<file path="config.mk">
export PLATFORM = asap7
export DESIGN_NAME = if_fetch_flat
export DESIGN_NICKNAME = d
export VERILOG_FILES = /design/src/rtl/if_fetch_pkg.sv /design/src/rtl/if_fetch_if.sv /design/src/rtl/if_fetch.sv /design/src/flat_wrapper.sv
export SDC_FILE = /design/constraint.sdc
export NUM_CORES = 1
export LEC_CHECK = 0
export BUFFER_PORTS_ARGS = -buffer_cell BUFx2_ASAP7_75t_R
export CORE_MARGIN = 2.5
export CORE_UTILIZATION = 50
export CORNER = WC
export DETAILED_ROUTE_END_ITERATION = 8
export GPL_ROUTABILITY_DRIVEN = 0
export PLACE_DENSITY = 0.84
export REMOVE_ABC_BUFFERS = 1
export SLEW_MARGIN = 20
export SYNTH_ARGS = -nofsm -noshare
export SYNTH_HDL_FRONTEND = slang
export SYNTH_SLANG_ARGS = --single-unit
</file>
<file path="constraint.sdc">
# times in ps, capacitances in fF
create_clock -name clk -period 1080 [get_ports clk]
set_input_delay 108 -clock clk [delete_from_list [all_inputs] [get_ports clk]]
set_output_delay 108 -clock clk [all_outputs]
set_load 0.5 [all_outputs]
</file>
<file path="src/rtl/if_fetch_pkg.sv">
// ---------------------------------------------------------------------------
// if_fetch_pkg
// Shared definitions for the instruction-fetch stage: default bus widths,
// the boot PC, the bubble instruction, the sequential PC step and the
// fetch FSM state encoding.
// ---------------------------------------------------------------------------
package if_fetch_pkg;

    // Default PC / ROM address width and instruction width.
    localparam int ADDR_BUS = 32;
    localparam int INST_BUS = 32;

    // First fetch address after reset (MIPS boot vector).
    localparam logic [31:0] RESET_PC_DEF = 32'hBFC0_0000;

    // Value presented on inst_o whenever no valid instruction is held.
    localparam logic [31:0] NOP_INST_DEF = 32'h0000_0000;

    // Byte distance between consecutive instructions.
    localparam int unsigned PC_INC = 32'd4;

    // Fetch FSM states.
    //   ST_FETCH : may issue a request for the current PC
    //   ST_WAIT  : one request outstanding, its data will be presented
    //   ST_DROP  : one request outstanding, its data will be discarded
    typedef enum logic [1:0] {
        ST_FETCH = 2'd0,
        ST_WAIT  = 2'd1,
        ST_DROP  = 2'd2
    } fetch_state_e;

endpackage : if_fetch_pkg

</file>
<file path="src/rtl/if_fetch_if.sv">
// ---------------------------------------------------------------------------
// if_fetch_if
// Instruction ROM request/response port.
//   rom_req    : fetch request valid            (fetch -> ROM)
//   rom_addr   : fetch address                  (fetch -> ROM)
//   rom_ready  : ROM accepts the request        (ROM -> fetch)
//   rom_rvalid : read data valid, >=1 cycle after accept (ROM -> fetch)
//   rom_rdata  : read data                      (ROM -> fetch)
// The fetch stage uses the master modport, the ROM the slave modport.
// ---------------------------------------------------------------------------
interface if_fetch_if
    import if_fetch_pkg::*;
#(
    parameter int ADDR_WIDTH = ADDR_BUS,
    parameter int INST_WIDTH = INST_BUS
);

    logic                  rom_req;
    logic [ADDR_WIDTH-1:0] rom_addr;
    logic                  rom_ready;
    logic                  rom_rvalid;
    logic [INST_WIDTH-1:0] rom_rdata;

    modport master (
        output rom_req,
        output rom_addr,
        input  rom_ready,
        input  rom_rvalid,
        input  rom_rdata
    );

    modport slave (
        input  rom_req,
        input  rom_addr,
        output rom_ready,
        output rom_rvalid,
        output rom_rdata
    );

endinterface : if_fetch_if

</file>
<file path="src/rtl/if_fetch.sv">
// ---------------------------------------------------------------------------
// if_fetch
// Instruction-fetch stage sitting directly upstream of the IF/ID register.
// Owns the PC, keeps at most one ROM request outstanding, and redirects on
// ID-stage branches (MIPS delay slot preserved) and on exception flushes.
//
// Ports:
//   clk, rst             : clock, asynchronous active-high reset
//   stall_current_stage  : IF held; the presented instruction is not consumed
//   branch_flag/addr     : taken branch/jump resolved in ID this cycle
//   flush/flush_pc       : exception/eret redirect, wins over branch_flag
//   rom                  : instruction ROM port (master side)
//   addr_o / inst_o      : PC and instruction presented to IF/ID
//   stall_request        : high while no valid instruction is presented
// ---------------------------------------------------------------------------
module if_fetch
    import if_fetch_pkg::*;
#(
    parameter int                    ADDR_WIDTH = ADDR_BUS,
    parameter int                    INST_WIDTH = INST_BUS,
    parameter logic [ADDR_WIDTH-1:0] RESET_PC   = ADDR_WIDTH'(RESET_PC_DEF),
    parameter logic [INST_WIDTH-1:0] NOP_INST   = INST_WIDTH'(NOP_INST_DEF)
) (
    input  logic                  clk,
    input  logic                  rst,
    input  logic                  stall_current_stage,
    input  logic                  branch_flag,
    input  logic [ADDR_WIDTH-1:0] branch_addr,
    input  logic                  flush,
    input  logic [ADDR_WIDTH-1:0] flush_pc,
    if_fetch_if.master            rom,
    output logic [ADDR_WIDTH-1:0] addr_o,
    output logic [INST_WIDTH-1:0] inst_o,
    output logic                  stall_request
);

    fetch_state_e          state_r;
    logic [ADDR_WIDTH-1:0] pc_r;
    logic [ADDR_WIDTH-1:0] out_addr_r;
    logic [INST_WIDTH-1:0] out_inst_r;
    logic                  out_valid_r;
    logic                  redir_pending_r;
    logic [ADDR_WIDTH-1:0] redir_addr_r;

    logic                  rom_req_s;
    logic                  accept_s;
    logic                  outstanding_s;
    logic [ADDR_WIDTH-1:0] pc_inc_s;

    // Request gating: never fetch while a held instruction is stalled, so a
    // response can never land on top of a live unconsumed instruction.
    always_comb begin
        rom_req_s = 1'b0;
        if (!rst && (state_r == ST_FETCH)) begin
            rom_req_s = !(out_valid_r && stall_current_stage);
        end else begin
            rom_req_s = 1'b0;
        end
    end

    assign rom.rom_req  = rom_req_s;
    assign rom.rom_addr = pc_r;

    assign accept_s = rom_req_s && rom.rom_ready;

    // A request is still in flight after this edge if one is accepted now,
    // or one was pending and its data does not arrive this cycle.
    assign outstanding_s = accept_s ||
                           (((state_r == ST_WAIT) || (state_r == ST_DROP)) && !rom.rom_rvalid);

    // Sequential next PC; wraps modulo 2^ADDR_WIDTH.
    assign pc_inc_s = pc_r + ADDR_WIDTH'(PC_INC);

    // Presentation to IF/ID, combinational from registers only.
    assign addr_o        = out_addr_r;
    assign inst_o        = out_valid_r ? out_inst_r : NOP_INST;
    assign stall_request = !out_valid_r;

    // Fetch FSM together with PC, output holding register and redirect latch.
    always_ff @(posedge clk or posedge rst) begin
        if (rst) begin
            state_r         <= ST_FETCH;
            pc_r            <= RESET_PC;
            out_addr_r      <= RESET_PC;
            out_inst_r      <= NOP_INST;
            out_valid_r     <= 1'b0;
            redir_pending_r <= 1'b0;
            redir_addr_r    <= RESET_PC;
        end else begin
            // Consumption; a refill later in this block overrides it.
            if (out_valid_r && !stall_current_stage) begin
                out_valid_r <= 1'b0;
            end

            if (flush) begin
                out_valid_r     <= 1'b0;
                redir_pending_r <= 1'b0;
                pc_r            <= flush_pc;
                state_r         <= outstanding_s ? ST_DROP : ST_FETCH;
            end else begin
                case (state_r)
                    ST_FETCH: begin
                        if (accept_s) begin
                            // With a branch, the delay slot is already held, so
                            // the request just accepted lies beyond it.
                            if (branch_flag) begin
                                pc_r    <= branch_addr;
                                state_r <= ST_DROP;
                            end else begin
                                state_r <= ST_WAIT;
                            end
                        end else if (branch_flag) begin
                            pc_r <= branch_addr;
                        end
                    end

                    ST_WAIT: begin
                        if (rom.rom_rvalid) begin
                            out_addr_r      <= pc_r;
                            out_inst_r      <= rom.rom_rdata;
                            out_valid_r     <= 1'b1;
                            redir_pending_r <= 1'b0;
                            state_r         <= ST_FETCH;
                            if (branch_flag) begin
                                pc_r <= branch_addr;
                            end else if (redir_pending_r) begin
                                pc_r <= redir_addr_r;
                            end else begin
                                pc_r <= pc_inc_s;
                            end
                        end else if (branch_flag) begin
                            // In-flight instruction is the delay slot; redirect
                            // once it has been captured.
                            redir_pending_r <= 1'b1;
                            redir_addr_r    <= branch_addr;
                        end
                    end

                    ST_DROP: begin
                        if (branch_flag) begin
                            pc_r <= branch_addr;
                        end
                        if (rom.rom_rvalid) begin
                            state_r <= ST_FETCH;
                        end
                    end

                    default: begin
                        state_r <= ST_FETCH;
                    end
                endcase
            end
        end
    end

endmodule : if_fetch

</file>
<file path="src/flat_wrapper.sv">
// flat-port wrapper written by rule: the top's interface ports become plain ports
module if_fetch_flat import if_fetch_pkg::*;
#(
    parameter int                    ADDR_WIDTH = ADDR_BUS,
    parameter int                    INST_WIDTH = INST_BUS,
    parameter logic [ADDR_WIDTH-1:0] RESET_PC   = ADDR_WIDTH'(RESET_PC_DEF),
    parameter logic [INST_WIDTH-1:0] NOP_INST   = INST_WIDTH'(NOP_INST_DEF)
)
  (clk, rst, stall_current_stage, branch_flag, branch_addr, flush, flush_pc, addr_o, inst_o, stall_request, rom_rom_req, rom_rom_addr, rom_rom_ready, rom_rom_rvalid, rom_rom_rdata);
  if_fetch_if #(.ADDR_WIDTH(ADDR_WIDTH), .INST_WIDTH(INST_WIDTH)) rom_i ();
  input  logic clk;
  input  logic rst;
  input  logic stall_current_stage;
  input  logic branch_flag;
  input  logic [ADDR_WIDTH-1:0] branch_addr;
  input  logic flush;
  input  logic [ADDR_WIDTH-1:0] flush_pc;
  output logic [ADDR_WIDTH-1:0] addr_o;
  output logic [INST_WIDTH-1:0] inst_o;
  output logic stall_request;
  output wire logic [$bits(rom_i.rom_req)-1:0] rom_rom_req;
  output wire logic [$bits(rom_i.rom_addr)-1:0] rom_rom_addr;
  input wire logic [$bits(rom_i.rom_ready)-1:0] rom_rom_ready;
  input wire logic [$bits(rom_i.rom_rvalid)-1:0] rom_rom_rvalid;
  input wire logic [$bits(rom_i.rom_rdata)-1:0] rom_rom_rdata;
  assign rom_rom_req = rom_i.rom_req;
  assign rom_rom_addr = rom_i.rom_addr;
  assign rom_i.rom_ready = rom_rom_ready;
  assign rom_i.rom_rvalid = rom_rom_rvalid;
  assign rom_i.rom_rdata = rom_rom_rdata;
  if_fetch #(.ADDR_WIDTH(ADDR_WIDTH), .INST_WIDTH(INST_WIDTH), .RESET_PC(RESET_PC), .NOP_INST(NOP_INST)) u_core (.clk(clk), .rst(rst), .stall_current_stage(stall_current_stage), .branch_flag(branch_flag), .branch_addr(branch_addr), .flush(flush), .flush_pc(flush_pc), .rom(rom_i), .addr_o(addr_o), .inst_o(inst_o), .stall_request(stall_request));
endmodule
</file>
<file path="asap7_excerpts/config.mk">
# From asap7/config.mk (excerpt)
# The design's config.mk overrides what is set with ?=.
export DONT_USE_CELLS          = *x1p*_ASAP7* *xp*_ASAP7*
export DONT_USE_CELLS          += SDF* ICG*
export IO_PLACER_H             ?= M4
export IO_PLACER_V             ?= M5
export PLACE_DENSITY ?= 0.60
export MIN_ROUTING_LAYER       ?= M2
export MIN_CLK_ROUTING_LAYER   ?= M4
export MAX_ROUTING_LAYER       ?= M7
</file>
<file path="asap7_excerpts/tech.lef">
# From asap7/lef/asap7_tech_1x_201209.lef (excerpt)
LAYER M2
  TYPE ROUTING ;
  DIRECTION HORIZONTAL ;
  WIDTH 0.018 ;
  PITCH 0.045 0.036 ;
END M2
LAYER M3
  TYPE ROUTING ;
  DIRECTION VERTICAL ;
  PITCH 0.036 ;
  WIDTH 0.018 ;
END M3
LAYER M4
  TYPE ROUTING ;
  DIRECTION HORIZONTAL ;
  PITCH 0.048 ;
  WIDTH 0.024 ;
END M4
LAYER M5
  TYPE ROUTING ;
  DIRECTION VERTICAL ;
  PITCH 0.048 ;
  WIDTH 0.024 ;
END M5
LAYER M6
  TYPE ROUTING ;
  DIRECTION HORIZONTAL ;
  PITCH 0.064 ;
  WIDTH 0.032 ;
END M6
LAYER M7
  TYPE ROUTING ;
  DIRECTION VERTICAL ;
  PITCH 0.064 ;
  WIDTH 0.032 ;
  TYPE ROUTING ;
  DIRECTION VERTICAL ;
END M7
# From asap7/lef/asap7sc7p5t_28_R_1x_220121a.lef (excerpt)
SITE asap7sc7p5t
  CLASS CORE ;
  SIZE 0.054 BY 0.270 ;
END asap7sc7p5t
</file>
<file path="asap7_excerpts/setRC.tcl">
# From asap7/setRC.tcl (excerpt)
# kohm/um and fF/um, for estimates until the routed wires are extracted.
set_layer_rc -layer M2 -resistance 4.62311E-02 -capacitance 1.84542E-01
set_layer_rc -layer M3 -resistance 3.63251E-02 -capacitance 1.53955E-01
set_layer_rc -layer M4 -resistance 2.03083E-02 -capacitance 1.89434E-01
set_layer_rc -layer M5 -resistance 1.93005E-02 -capacitance 1.71593E-01
set_layer_rc -layer M6 -resistance 1.18619E-02 -capacitance 1.76146E-01
set_layer_rc -layer M7 -resistance 1.25311E-02 -capacitance 1.47030E-01
set_wire_rc -signal -resistance 3.23151E-02 -capacitance 1.73323E-01
set_wire_rc -clock -resistance 5.13971E-02 -capacitance 1.44549E-01
</file>
<file path="asap7_excerpts/cells.lib">
/* Excerpt of the cell library that the flow read, with its values unchanged. Cells: for some kinds
   of gate, the type with the most instances after synthesis of run 1. It also covers part of the
   worst setup path after synthesis of run 1. Delay tables are given for some arcs of that path, cut
   to the rows and columns near its slews and loads. Of an arc's conditions, only those that set its
   delay on the path are kept. All files have the units and conditions of the first. Other cells,
   attributes and tables are omitted. */
/* asap7/lib/NLDM/asap7sc7p5t_AO_RVT_SS_nldm_211120.lib.gz */
library (asap7sc7p5t_AO_RVT_SS_nldm_211120) {
  delay_model : table_lookup;
  capacitive_load_unit (1,ff);
  leakage_power_unit : "1pW";
  time_unit : "1ps";
  voltage_unit : "1V";
  input_threshold_pct_fall : 50;
  input_threshold_pct_rise : 50;
  nom_temperature : 100;
  nom_voltage : 0.63;
  output_threshold_pct_fall : 50;
  output_threshold_pct_rise : 50;
  slew_lower_threshold_pct_fall : 10;
  slew_lower_threshold_pct_rise : 10;
  slew_upper_threshold_pct_fall : 90;
  slew_upper_threshold_pct_rise : 90;
  operating_conditions (PVT_0P63V_100C) {
    process : 1;
    temperature : 100;
    voltage : 0.63;
  }
  lu_table_template (delay_template_7x7_x1) {
    variable_1 : input_net_transition;
    variable_2 : total_output_net_capacitance;
  }
  cell (AO21x1_ASAP7_75t_R) {
    area : 0.08748;
    pin (Y) {
      direction : output;
      function : "(A1 * A2) + (B)";
      timing () {
        related_pin : "A2";
        timing_sense : positive_unate;
        timing_type : combinational;
        cell_rise (delay_template_7x7_x1) {
          index_1 ("5, 10, 20");
          index_2 ("0.72, 1.44");
          values ( \
            "24.4655, 29.6977", \
            "25.9485, 31.1672", \
            "29.2245, 34.4322" \
          );
        }
      }
    }
    pin (A1) {
      direction : input;
      capacitance : 0.514506;
    }
    pin (A2) {
      direction : input;
      capacitance : 0.528252;
    }
    pin (B) {
      direction : input;
      capacitance : 0.529141;
    }
  }
  cell (AO32x1_ASAP7_75t_R) {
    area : 0.11664;
    pin (Y) {
      direction : output;
      function : "(A1 * A2 * A3) + (B1 * B2)";
      timing () {
        related_pin : "B1";
        timing_sense : positive_unate;
        timing_type : combinational;
        when : "(A1 * A2 * !A3 * B2)";
        cell_rise (delay_template_7x7_x1) {
          index_1 ("20, 40, 80");
          index_2 ("0.72, 1.44");
          values ( \
            "37.7144, 43.8297", \
            "44.1145, 50.2219", \
            "54.5357, 60.8926" \
          );
        }
      }
    }
    pin (A1) {
      direction : input;
      capacitance : 0.466978;
    }
    pin (A2) {
      direction : input;
      capacitance : 0.382854;
    }
    pin (A3) {
      direction : input;
      capacitance : 0.431154;
    }
    pin (B1) {
      direction : input;
      capacitance : 0.415392;
    }
    pin (B2) {
      direction : input;
      capacitance : 0.373094;
    }
  }
}
/* asap7/lib/NLDM/asap7sc7p5t_INVBUF_RVT_SS_nldm_220122.lib.gz */
library (asap7sc7p5t_INVBUF_RVT_SS_nldm_211120) {
  lu_table_template (delay_template_7x7_x1) {
    variable_1 : input_net_transition;
    variable_2 : total_output_net_capacitance;
  }
  cell (BUFx2_ASAP7_75t_R) {
    area : 0.0729;
    leakage_power () {
      value : 1885.9;
    }
    pin (Y) {
      direction : output;
      function : "A";
    }
    pin (A) {
      direction : input;
      capacitance : 0.5065;
    }
  }
  cell (INVx1_ASAP7_75t_R) {
    area : 0.04374;
    leakage_power () {
      value : 707.158;
    }
    pin (Y) {
      direction : output;
      function : "!A";
      timing () {
        related_pin : "A";
        timing_sense : negative_unate;
        timing_type : combinational;
        cell_rise (delay_template_7x7_x1) {
          index_1 ("5, 10");
          index_2 ("23.04, 46.08");
          values ( \
            "152.711, 299.817", \
            "154.471, 301.598" \
          );
        }
      }
    }
    pin (A) {
      direction : input;
      capacitance : 0.578766;
    }
  }
}
/* asap7/lib/NLDM/asap7sc7p5t_OA_RVT_SS_nldm_211120.lib.gz */
library (asap7sc7p5t_OA_RVT_SS_nldm_211120) {
  cell (OA21x2_ASAP7_75t_R) {
    area : 0.10206;
    leakage_power () {
      value : 2495.68;
    }
    pin (Y) {
      direction : output;
      function : "(A1 * B) + (A2 * B)";
    }
    pin (A1) {
      direction : input;
      capacitance : 0.513005;
    }
    pin (A2) {
      direction : input;
      capacitance : 0.542924;
    }
    pin (B) {
      direction : input;
      capacitance : 0.531608;
    }
  }
}
/* asap7/lib/NLDM/asap7sc7p5t_SEQ_RVT_SS_nldm_220123.lib */
library (asap7sc7p5t_SEQ_RVT_SS_nldm_220123) {
  cell (DFFASRHQNx1_ASAP7_75t_R) {
    area : 0.37908;
    leakage_power () {
      value : 4004.39;
    }
    pin (QN) {
      direction : output;
      function : "IQN";
    }
    pin (CLK) {
      direction : input;
      capacitance : 0.433982;
    }
    pin (D) {
      direction : input;
      capacitance : 0.527811;
    }
    pin (RESETN) {
      direction : input;
      capacitance : 0.704025;
    }
    pin (SETN) {
      direction : input;
      capacitance : 1.02641;
    }
    ff (IQN,IQNN) {
      clear : "!SETN";
      clocked_on : "CLK";
      next_state : "!D";
      preset : "!RESETN";
    }
  }
}
/* asap7/lib/NLDM/asap7sc7p5t_SIMPLE_RVT_SS_nldm_211120.lib.gz */
library (asap7sc7p5t_SIMPLE_RVT_SS_nldm_211120) {
  lu_table_template (delay_template_7x7_x1) {
    variable_1 : input_net_transition;
    variable_2 : total_output_net_capacitance;
  }
  cell (AND5x1_ASAP7_75t_R) {
    area : 0.11664;
    pin (Y) {
      direction : output;
      function : "(A * B * C * D * E)";
      timing () {
        related_pin : "C";
        timing_sense : positive_unate;
        timing_type : combinational;
        cell_rise (delay_template_7x7_x1) {
          index_1 ("80, 160, 320");
          index_2 ("5.76, 11.52");
          values ( \
            "104.149, 141.918", \
            "116.25, 154.541", \
            "133.539, 172.01" \
          );
        }
      }
    }
    pin (A) {
      direction : input;
      capacitance : 0.481024;
    }
    pin (B) {
      direction : input;
      capacitance : 0.433086;
    }
    pin (C) {
      direction : input;
      capacitance : 0.431762;
    }
    pin (D) {
      direction : input;
      capacitance : 0.431474;
    }
    pin (E) {
      direction : input;
      capacitance : 0.469494;
    }
  }
  cell (NAND2x1_ASAP7_75t_R) {
    area : 0.08748;
    leakage_power () {
      value : 1019.9;
    }
    pin (Y) {
      direction : output;
      function : "(!A) + (!B)";
    }
    pin (A) {
      direction : input;
      capacitance : 0.924899;
    }
    pin (B) {
      direction : input;
      capacitance : 0.924444;
    }
  }
}
</file>
Yosys cells after proc, flatten, opt, wreduce, memory -nomap -nowiden
Index checks and enable logic that the tools add are counted.

operators by class
  add/sub/neg operators = 1
  equal/unequal tests = 6
  mux-type cells = 22
  bitwise gates (word level) = 2
  reduce and logical (&&, ||, !) cells = 23

operators with widths
  kind                     count
  $mux W32                 6
  $pmux W32 S2             1
  $add A32 B3 Y32 const B  1
  $mux W2                  5
  $mux W1                  9
  $ne A3 B1 Y1 const B     2
  $reduce_and A3 Y1        2
  $reduce_bool A3 Y1       2
  $logic_and A1 B1 Y1      5
  $logic_not A1 Y1         5
  $pmux W2 S2              1
  $reduce_and A2 Y1        2
  $reduce_and A4 Y1        1
  $reduce_or A2 Y1         2
  $ne A3 B2 Y1 const B     1
  $ne A3 B3 Y1 const B     1
  $eq A2 B1 Y1 const B     1
  $eq A2 B2 Y1 const B     1
  $logic_not A2 Y1         1
  $logic_or A1 B1 Y1       2
  $not A1 Y1               2
  $reduce_bool A2 Y1       1

storage, ports and cells
  flip-flop bits (word level) = 132
  input bits = 103
  output and inout bits = 98
  logic and storage cells = 61

Longest topological paths before layout
Gate-level depths: netlist of run 1.

  word-level depth = 7
  gate-level depth with buffers = 9
  depth with buffers taken out = 5

Worst setup path after synthesis of run 1
OpenSTA, ideal clock, no wires.

  kind = in2reg
  from = input rst
  to = register u_core.state_r[1]
  library setup time = 34.7 ps
  arrival time = 1,059.4 ps
  data required time = 1,045.3 ps
  slack = -14.0 ps
  cell stages on the path = 4
  buffers on the path = 0
  cell sequence = INVx1 AND5x1 AO32x1 AO21x1

between the ends
  longest elaborated chain between the ends = 7
  elaborated cells between the ends (all ways) = 9
  classes of those cells = 1 x eq/ne; 3 x mux; 5 x reduce/logical

RTL lines
  item                                 line                RTL
  start, declared                      flat_wrapper.sv:12  input logic rst;
  $logic_not A1 Y1 (no source line) *  --
  $logic_and A1 B1 Y1 *                if_fetch.sv:54      if (!rst && (state_r == ST_FETCH)) begin
  $mux W1 *                            if_fetch.sv:54
  $logic_and A1 B1 Y1 *                if_fetch.sv:64      assign accept_s = rom_req_s && rom.rom_ready;
  $logic_or A1 B1 Y1                   if_fetch.sv:68      assign outstanding_s = accept_s ||
  $mux W2                              if_fetch.sv:99      state_r <= outstanding_s ? ST_DROP : ST_FETCH;
  $mux W2                              if_fetch.sv:95      if (flush) begin
  end signal, assigned                 if_fetch.sv:99
  end, declared                        if_fetch.sv:37      fetch_state_e state_r;

Every way passes the cells marked *; elsewhere a longest branch is shown, timed or not.
A chain may end at the register's enable or synchronous reset.

Worst setup path in the final report of run 1
  from = register u_core.state_r[1]
  to = register u_core.out_inst_r[15]

between the ends
  longest elaborated chain between the ends = 2

RTL lines
  item                                line             RTL
  $eq A2 B1 Y1                        if_fetch.sv:101  case (state_r)
  $reduce_and A3 Y1 (no source line)  --
  end signal, assigned                if_fetch.sv:120  out_inst_r <= rom.rom_rdata;
  end, declared                       if_fetch.sv:40   logic [INST_WIDTH-1:0] out_inst_r;

No other way between the ends.

Use of the excerpt's cells after synthesis of run 1
instances and area
  library cell      count  area of all instances (um^2)
  DFFASRHQNx1       132    50.039
  OA21x2            113    11.533
  NAND2x1           108    9.448
  INVx1             83     3.630
  BUFx2             62     4.520
  AO21x1            36     3.149
  AO32x1            11     1.283
  AND5x1            5      0.583
  other types (31)  242    27.775
  total             792    111.960

Slew, load and delay along the worst setup path after synthesis of run 1
OpenSTA, ideal clock, no wires.

launch
  kind = in2reg
  arrival at the input port = 108.0 ps

arcs
  library cell  timing arc  transitions  input slew (ps)  fanout  output load (fF)  arc delay (ps)
  INVx1         A->Y        fall->rise   0.0              134     102.57            658.7
  AND5x1        C->Y        rise->rise   1,449.7          2       0.83              221.6
  AO32x1        B1->Y       rise->rise   43.4             1       0.53              43.4
  AO21x1        A2->Y       rise->rise   19.6             1       0.53              27.7

end of the path
  arrival time = 1,059.4 ps
  data required time = 1,045.3 ps
  slack = -14.0 ps

==> impl_metrics.json, run 1 <==
{
  "drt_iter0_markers": 263,
  "max_freq_mhz": 1540,
  "htreeDepth": 4,
  "core-area_sq_um": 217,
  "power_leakage_nw": 1390,
  "cts_max_path_buffers": 2,
  "cp.arrival_ps": 740,
  "seqPwrFrac": 0.420,
  "fin_hold_ws_ps": 15.1,
  "netlist_instances": 792,
  "grt_max_degree": 65,
  "cts_buffers": 17,
  "ctsHoldBuffers": 0,
  "die_area_sq_um": 399,
  "vias": 8796,
  "highest_layer": "M5",
  "crit_path_start_kind": "flip-flop",
  "cts_setup_buffers": 0,
  "power_frac_clock": 0.323,
  "die_h_um": 20.0,
  "cap_violations": 0,
  "final_cell_mix": "209 x BUFx2, 132 x DFFASRHQNx1, 132 x TIEHIx1",
  "dr_wl_m4_um": 477,
  "slew_violations": 0,
  "viasPerCell": 7.26,
  "relSlewSlack": 0.255,
  "rows": 54,
  "ctsRootBufferMaster": "BUFx4",
  "internal_power_w": 0.000266,
  "clk_latency_ps": 126,
  "cts_sinks": 132,
  "grt_pass1_wl_mm": 4.53,
  "hold_viol": 0,
  "wl_m2_mm": 1.01,
  "cts-resized-gates": 0,
  "clock_skew_ps": 11.0,
  "required_ps": 1171,
  "hold_path_class": "in -> reg",
  "power.density_mw_per_mm2": 2760,
  "nets": 1193,
  "start_util": 0.515,
  "ir_drop_mv": 0.980,
  "power_frac_comb": 0.257,
  "setup_viol": 0,
  "clk_pin_slew_ps": 23,
  "setup_slack_ps": 431,
  "path_class": "reg -> reg",
  "synth-main-ff-cell": "DFFASRHQNx1",
  "drive_gt1_frac": 0.390,
  "grt-ovfl-total": 0,
  "layout_commonest_cell": "BUFx2",
  "grt_use_total": 0.0885,
  "ios": 201,
  "ys_types": 39,
  "fin_crit_ps": 649,
  "drtPass1Iterations": 4,
  "place_hpwl_mm": 2.27,
  "diodes": 0,
  "syn-cell-area_sq_um": 112,
  "crit_fanout": 25,
  "wl_per_cell_um": 2.50,
  "period_share": 0.601,
  "wl_m3_mm": 1.35,
  "tightest_slew_ps": 238,
  "power.switching_w": 0.000112,
  "portBuffers": 200,
  "grt_pass1_vias": 7858,
  "synth_warnings": 1,
  "drc": 0,
  "dp_slack_ps": 394,
  "postRouteAntennaNets": 0,
  "ys_ff_latch": 132,
  "area_growth_syn_to_layout_pct": 23.1,
  "swShare": 0.295,
  "rsz0062_at_grt": "no",
  "crit_path_end_kind": "flip-flop",
  "async_reset_ff_frac": 1.00,
  "outcome": "finished, final reports clean",
  "tritoncts": "built",
  "totalWireLength_mm": 3.02,
  "synth-seq-area-share": 0.447,
  "die_x_um": 20.0,
  "avgSynthCellArea_sq_um": 0.141
}
[through the flow]
step | setup TNS [ps] | total power (W) | utilization | instances | cell area [sq um]
after floorplan | -16.2 | 0.000227 | - | 854 | 112
after global placement | 0 | 0.000257 | 0.603 | 1175 | 131
after detailed placement | 0 | 0.000259 | 0.603 | 1175 | 131
after CTS | 0 | 0.000380 | 0.631 | 1207 | 137
after global routing | 0 | 0.000392 | 0.634 | 1211 | 138
final | 0 | 0.000380 | 0.634 | 1211 | 138
[logic make-up (layout without fill, tap and decap cells)]
kind of cell              Yosys count  in the layout  synth area share
DFF                               132            132             0.447
buffers and inverters             152            332            0.0806
other                               1            132          0.000391
AOI/OAI and AO/OA                 254            254             0.260
xor gates and xnor gates            7              7            0.0102
and+or+nand+nor                   246            246             0.202
[path summary, 6_finish.rpt]
path                       depth (start not counted)  slack, ps              startpoint                       to
max                                                8        431       u_core.state_r[1]    u_core.out_inst_r[15]
min                                                3         15            flush_pc[22]  u_core.rom.rom_addr[22]
max reg2reg                                        8        431       u_core.state_r[1]    u_core.out_inst_r[15]
min reg2reg                                        1         96  u_core.rom.rom_addr[1]   u_core.rom.rom_addr[1]
max in group asynchronous                          3        826                     rst  u_core.rom.rom_addr[22]
min in group asynchronous                          2         16                     rst  u_core.rom.rom_addr[14]
[power by group through the flow]
stage	logic [W]	registers [W]	clock network, W
global route	0.000103	0.000161	0.000127
detailed placement	0.0000972	0.000161	0
CTS	0.0000977	0.000160	0.000123
global placement	0.0000959	0.000161	0
floorplan	0.0000670	0.000160	0
finish	0.0000976	0.000160	0.000123
[synthesized netlist by cell type, drive strengths merged (6+ instances only)]
library cell / number / area share
OR2: 11 / 0.0086
BUF: 69 / 0.048
AND2: 13 / 0.010
AOI22: 7 / 0.0091
OA211: 15 / 0.016
AND3: 12 / 0.0094
AOI21: 18 / 0.019
OAI21: 17 / 0.018
OR4: 20 / 0.018
NOR2: 45 / 0.035
INV: 83 / 0.032
AO32: 11 / 0.011
OR5: 8 / 0.0083
AO221: 13 / 0.017
AO21: 36 / 0.028
XNOR2: 6 / 0.0087
DFFASRHQN: 132 / 0.45
OA21: 113 / 0.10
NAND2: 108 / 0.084
OR3: 16 / 0.013
[registers in the layout (all words and copies together), names as in the netlist]
signal and count:
u_core.redir_pending_r 1, u_core.out_inst_r 32, u_core.rom.rom_addr 32, u_core.redir_addr_r 32, u_core.addr_o 32, u_core.out_valid_r 1
u_core.state_r 2
[final cells by class]
type	instances	area (sq um)
multi-input combinational	507	52.9
inverter	83	3.70
timing repair buffer	217	16.4
clock buffer	23	4.51
fill	1174	79.5
sequential	132	50.0
clock inverter	9	1.40
tap	108	3.15
tie	132	5.77
[worst max-delay path: stages, from the launching register on]
cell         delay [ps]
DFFASRHQNx1         124
INVx1                58
OR3x1                87
OR2x2               103
BUFx2                81
BUFx10               56
BUFx6f               41
NAND2x1              20
OA21x2               35
[routing by layer]
metal / GRT usage / vias up
M7: 0 / -
M6: 0 / 0
M5: 0.0353 / 0
M4: 0.0485 / 122
M3: 0.160 / 745
M2: 0.194 / 4753
M1: - / 3176
No activity file was read; power rests on OpenSTA's default activity.
==> inputs of run 2 (changes only) <==
--- a/config.mk
+++ b/config.mk
@@ -5,13 +5,14 @@
 export SDC_FILE = /design/constraint.sdc
 export NUM_CORES = 1
 export LEC_CHECK = 0
+export ABC_AREA = 1
 export BUFFER_PORTS_ARGS = -buffer_cell BUFx2_ASAP7_75t_R
 export CORE_MARGIN = 2.5
 export CORE_UTILIZATION = 50
 export CORNER = WC
 export DETAILED_ROUTE_END_ITERATION = 8
 export GPL_ROUTABILITY_DRIVEN = 0
-export PLACE_DENSITY = 0.84
+export PLACE_DENSITY = 0.83
 export REMOVE_ABC_BUFFERS = 1
 export SLEW_MARGIN = 20
 export SYNTH_ARGS = -nofsm -noshare
==> constraint.sdc (replaced) <==
# times in ps, capacitances in fF
create_clock -name clk -period 590 [get_ports clk]
set_input_delay 59 -clock clk [delete_from_list [all_inputs] [get_ports clk]]
set_output_delay 59 -clock clk [all_outputs]
set_load 0.5 [all_outputs]
==> run 2 against run 1 <==
Core utilization grew 5.7 points. Largest power group unchanged. Critical endpoint is now u_core.rom.rom_addr[29]. Power grew 120%. Global-route usage grew 0.24 points. Worst hold slack lost 1.0 ps. First-iteration DRC count shrank 7.6%. Routed wire length grew 4.1%. Design area grew 13%.
==> impl_metrics.json, run 2 <==
{
  "outcome": "finished, final reports clean",
  "ys_ff_latch": 132,
  "cpMaxStageDelayCell": "DFFASRHQNx1",
  "cts_buffers": 17,
  "htreeDepth": 4,
  "vias": 9760,
  "clock_skew_ps": 11.8,
  "cts_max_path_buffers": 2,
  "clk_pin_slew_ps": 23,
  "power_leakage_nw": 1570,
  "hold_path_class": "in -> async",
  "synth_area_leaders": "DFFASRHQNx1 43%, NOR2x1 14%, AO21x1 11%",
  "ir_drop_mv": 2.22,
  "cts-resized-gates": 0,
  "final_cells": 1492,
  "rr_worst_depth": 8,
  "avgSynthCellArea_sq_um": 0.135,
  "synth-seq-area-share": 0.428,
  "nets": 1472,
  "netlist_instances": 867,
  "rsz0062_at_grt": "no",
  "grt_max_degree": 72,
  "required_ps": 681,
  "max_freq_mhz": 1980,
  "synth_common_cells": "185 x NOR2x1, 149 x AO21x1, 132 x DFFASRHQNx1",
  "wl_per_cell_um": 2.11,
  "tns_ps": 0,
  "setup_slack_ps": 85.7,
  "synth-main-ff-cell": "DFFASRHQNx1",
  "grt_pass1_vias": 9053,
  "crit_path_start_kind": "flip-flop",
  "yosysMostFrequentCell": "NOR2x1",
  "dp_slack_ps": 93.5,
  "start_util": 0.517,
  "slew_violations": 0,
  "drive_gt1_frac": 0.352,
  "cp.arrival_ps": 595,
  "async_reset_ff_frac": 1.00,
  "die_x_um": 20.3,
  "stdcell_area_sq_um": 156,
  "rr_startpoint": "u_core.state_r[1]",
  "grt-ovfl-total": 0,
  "postRouteAntennaNets": 0,
  "diodes": 0,
  "setup_viol": 0,
  "grt_use_total": 0.0909,
  "core-area_sq_um": 226,
  "tritoncts": "built",
  "hold_viol": 0,
  "cts_sinks": 132,
  "ios": 201,
  "power.density_mw_per_mm2": 5260,
  "die_area_sq_um": 412,
  "final_cell_mix": "396 x BUFx2, 185 x NOR2x1, 149 x AO21x1",
  "worst_r2r_endpoint": "u_core.rom.rom_addr[29]",
  "portBuffers": 200,
  "area_growth_syn_to_layout_pct": 33.7,
  "crit_fanout": 17,
  "cts_setup_buffers": 0,
  "synth.largest_area_cell": "DFFASRHQNx1",
  "clk_latency_ps": 127,
  "synth_warnings": 1,
  "layout_commonest_cell": "BUFx2",
  "synth_top_area_frac": 0.428,
  "drt_iter0_markers": 243,
  "ys_types": 33,
  "drtPass1Iterations": 3,
  "path_class": "reg -> reg",
  "critPathLaunch": "u_core.state_r[1]",
  "cp_cell_sequence": "NAND2x2 > INVx3 > AND2x2 > AOI21x1 > BUFx2 > OA21x2 > OAI21x1 > NAND2x1",
  "rows": 55,
  "cpPeakStageDelay_ps": 120,
  "cap_violations": 0,
  "tightest_slew_ps": 231,
  "die_h_um": 20.3,
  "grt_pass1_wl_mm": 4.84,
  "period_share": 0.855,
  "postPlaceCellArea_sq_um": 137,
  "placed_cells": 1270,
  "drc": 0,
  "relSlewSlack": 0.279,
  "fin_crit_ps": 504,
  "ctsRootBufferMaster": "BUFx4",
  "totalWireLength_mm": 3.15,
  "r2r_slack_ps": 86,
  "syn-cell-area_sq_um": 117,
  "place_hpwl_mm": 2.24,
  "crit_path_end_kind": "flip-flop",
  "fin_hold_ws_ps": 14.1,
  "viasPerCell": 6.54
}
## run 2: cell types whose count changed after synthesis, moves of 17 or more
cell     change
NOR2x1     +140
AO21x1     +113
OA21x2     -106
OAI21x1     +48
AOI21x1     +44
NAND2x1     -37
BUFx2       -30
OR4x1       -17
## run 2: routing by layer
| layer | wire length (um) | up-vias | GRT usage |
|---|---|---|---|
| M1 | - | 3669 | - |
| M2 | 1090 | 5182 | 0.208 |
| M3 | 1440 | 801 | 0.175 |
| M4 | 472 | 108 | 0.0335 |
| M5 | 135 | 0 | 0.0271 |
| M6 | 0 | 0 | 0 |
| M7 | 0 | - | 0 |
## run 2: worst max path at each step
stage | to | depth (start not counted)
after floorplan | u_core.addr_o[0] | 4
after global placement | u_core.rom.rom_addr[29] | 8
after detailed placement | u_core.rom.rom_addr[29] | 8
after CTS | u_core.rom.rom_addr[29] | 8
after global routing | u_core.rom.rom_addr[29] | 8
final | u_core.rom.rom_addr[29] | 8
## run 2: area by class of cell
| cell class | instances | area (sq um) |
|---|---|---|
| flip-flops and latches | 132 | 50.0 |
| inverters | 82 | 3.85 |
| fillers | 1162 | 69.9 |
| tie cells | 132 | 5.77 |
| well taps | 110 | 3.21 |
| multi-input cells | 597 | 58.2 |
| clock buffers | 23 | 4.40 |
| repair buffers | 407 | 30.0 |
| clock inverters | 9 | 0.802 |
## run 2: metrics by stage
stage          utilization  power, W
2_1_floorplan            -  0.000531
3_3_place_gp         0.607  0.000587
3_5_place_dp         0.607  0.000591
4_1_cts              0.691  0.000822
5_1_grt              0.691  0.000849
6_report             0.691  0.000822
## run 2: repair_timing
action / CTS / global route
endpoints found under the hold margin: 128 / 0
endpoints found under the setup margin: 0 / 0
hold buffers: 190 / 0
## run 2: critical path: cells and delay by family (launching register included)
kind | cells | cell delay [ps]
and+or+nand+nor | 3 | 98
DFF | 1 | 120
AOI/OAI and AO/OA | 3 | 119
buffers and inverters | 2 | 128
## run 2: kinds of logic (layout without fill, tap and decap cells)
kind of cell / count (synthesis) / count (layout) / synth area share
AO/OA/AOI/OAI: 293 / 293 / 0.255
XOR/XNOR: 7 / 7 / 0.00973
buffers and inverters: 137 / 521 / 0.0736
flip-flops: 132 / 132 / 0.428
other: 1 / 132 / 0.000374
AND/OR/NAND/NOR: 297 / 297 / 0.233
## run 2: power by group
part	internal, W	switching, W
Sequential	0.000296	0.0000576
Clock	0.000126	0.0000876
Combinational	0.000138	0.000115
==> inputs of run 3 (changes only) <==
--- a/config.mk
+++ b/config.mk
@@ -6,13 +6,13 @@
 export NUM_CORES = 1
 export LEC_CHECK = 0
 export ABC_AREA = 1
-export BUFFER_PORTS_ARGS = -buffer_cell BUFx2_ASAP7_75t_R
+export BUFFER_PORTS_ARGS = -buffer_cell BUFx4_ASAP7_75t_R
 export CORE_MARGIN = 2.5
 export CORE_UTILIZATION = 50
 export CORNER = WC
 export DETAILED_ROUTE_END_ITERATION = 8
 export GPL_ROUTABILITY_DRIVEN = 0
-export PLACE_DENSITY = 0.83
+export PLACE_DENSITY = 0.82
 export REMOVE_ABC_BUFFERS = 1
 export SLEW_MARGIN = 20
 export SYNTH_ARGS = -nofsm -noshare
==> run 3 against run 2 <==
Critical path depth decreased by 5. Register-to-register slack improved by 10 ps. Via count is 2.3% lower. Worst setup slack improved by 6.9 ps. Global-route usage is 0.19 points lower. Routed wire length barely moved. Final cell count down 3.4%. Sequential cell count is the same. Die area did not move. Sequential power about the same. Clock skew decreased by 3.4 ps. Core utilization increased by 1.2 points.
==> impl_metrics.json, run 3 (synthesized netlist as in run 2, its figures left out) <==
{
  "portBuffers": 200,
  "ctsHoldBuffers": 97,
  "cp.arrival_ps": 438,
  "register_area_sq_um": 50.0,
  "placed_cells": 1270,
  "crit_path_start_kind": "flip-flop",
  "max_freq_mhz": 2010,
  "grt_pass1_wl_mm": 4.70,
  "power.density_mw_per_mm2": 5390,
  "vias": 9535,
  "start_util": 0.517,
  "nets": 1422,
  "multi_input_area_sq_um": 58.2,
  "htreeDepth": 4,
  "power_leakage_nw": 1710,
  "cts-resized-gates": 0,
  "cts_buffers": 17,
  "cts_max_path_buffers": 2,
  "period_share": 0.843,
  "grt_pass1_vias": 8417,
  "fin_crit_ps": 497,
  "finish.utilization": 0.703,
  "cts_sinks": 132,
  "cap_violations": 0,
  "die_area_sq_um": 412,
  "dr_wl_m4_um": 454,
  "wl_m2_mm": 1.14,
  "grt-ovfl-total": 0,
  "drive_gt1_frac": 0.327,
  "wl_m3_mm": 1.42,
  "path_class": "reg -> out",
  "postRouteAntennaNets": 0,
  "setup_viol": 0,
  "stdcell_area_sq_um": 159,
  "outcome": "finished, final reports clean",
  "final_cell_mix": "201 x BUFx4, 185 x NOR2x1, 149 x AO21x1",
  "wl_per_cell_um": 2.18,
  "diodes": 0,
  "layout_commonest_cell": "BUFx4",
  "drc": 0,
  "hold_viol": 0,
  "cts_setup_buffers": 0,
  "crit_path_end_kind": "primary output",
  "relSlewSlack": 0.303,
  "slew_violations": 0,
  "place_hpwl_mm": 2.29,
  "die_x_um": 20.3,
  "ir_drop_mv": 2.17,
  "rsz0062_at_grt": "no",
  "hold_path_class": "in -> reg",
  "final_cells": 1442,
  "crit_fanout": 33,
  "tightest_slew_ps": 223,
  "grt_use_total": 0.0890,
  "drtPass1Iterations": 4,
  "die_h_um": 20.3,
  "drt_iter0_markers": 283,
  "ios": 201,
  "clk_pin_slew_ps": 24,
  "ctsRootBufferMaster": "BUFx4",
  "postPlaceCellArea_sq_um": 143,
  "rows": 55,
  "clock_skew_ps": 8.42,
  "viasPerCell": 6.61,
  "totalWireLength_mm": 3.15,
  "required_ps": 531,
  "clk_latency_ps": 124,
  "fill_cells": 1116,
  "area_growth_syn_to_layout_pct": 36.1,
  "grt_max_degree": 71,
  "core-area_sq_um": 226,
  "tritoncts": "built"
}
==> run 3: final cells by class <==
cell class / count / share of cell area
clock inverters: 9 / 0.00734
tie cells: 132 / 0.0363
repair buffers: 357 / 0.203
flip-flops and latches: 132 / 0.315
multi-input cells: 597 / 0.366
clock buffers: 23 / 0.0289
inverters: 82 / 0.0242
well taps: 110 / 0.0202
==> run 3: stage by stage <==
stage                     hold WS, ps  setup slack, ps  TNS, ps  power, W
after detailed placement         98.8              102        0  0.000616
final                            5.77             92.6        0  0.000856
after floorplan                  69.6             -475   -64753  0.000531
after global routing           -0.520             75.1        0  0.000884
after CTS                       0.161             98.3        0  0.000853
after global placement           98.7              111        0  0.000612
==> run 3: worst paths after layout <==
kind	startpoint	endpoint	slack [ps]	depth (start not counted)
max	u_core.out_valid_r	inst_o[18]	93	3
max in group asynchronous	rst	u_core.rom.rom_addr[24]	319	5
min in group asynchronous	rst	u_core.out_inst_r[26]	18	4
max reg2reg	u_core.state_r[1]	u_core.rom.rom_addr[27]	96	8
min reg2reg	u_core.rom.rom_addr[8]	u_core.rom.rom_addr[8]	100	1
min	branch_addr[8]	u_core.redir_addr_r[8]	6	3
==> run 3: report_power, final <==
group / internal [W] / switching [W]
registers: 0.000296 / 0.0000579
logic: 0.000158 / 0.000114
clock network: 0.000135 / 0.0000942
total: 0.000588 / 0.000266
==> run 3: metal layers <==
metal	vias to the layer above	part of all wire	global-route usage
M4	105	0.14	0.0343
M3	766	0.45	0.164
M2	5095	0.36	0.210
M5	0	0.043	0.0285
M6	0	0	0
M1	3569	-	-
M7	-	0	0
==> run 3: critical path, stage by stage (launching register included) <==
cell         delay (ps)
DFFASRHQNx1          92
BUFx3               100
NOR2x1               52
BUFx4                53
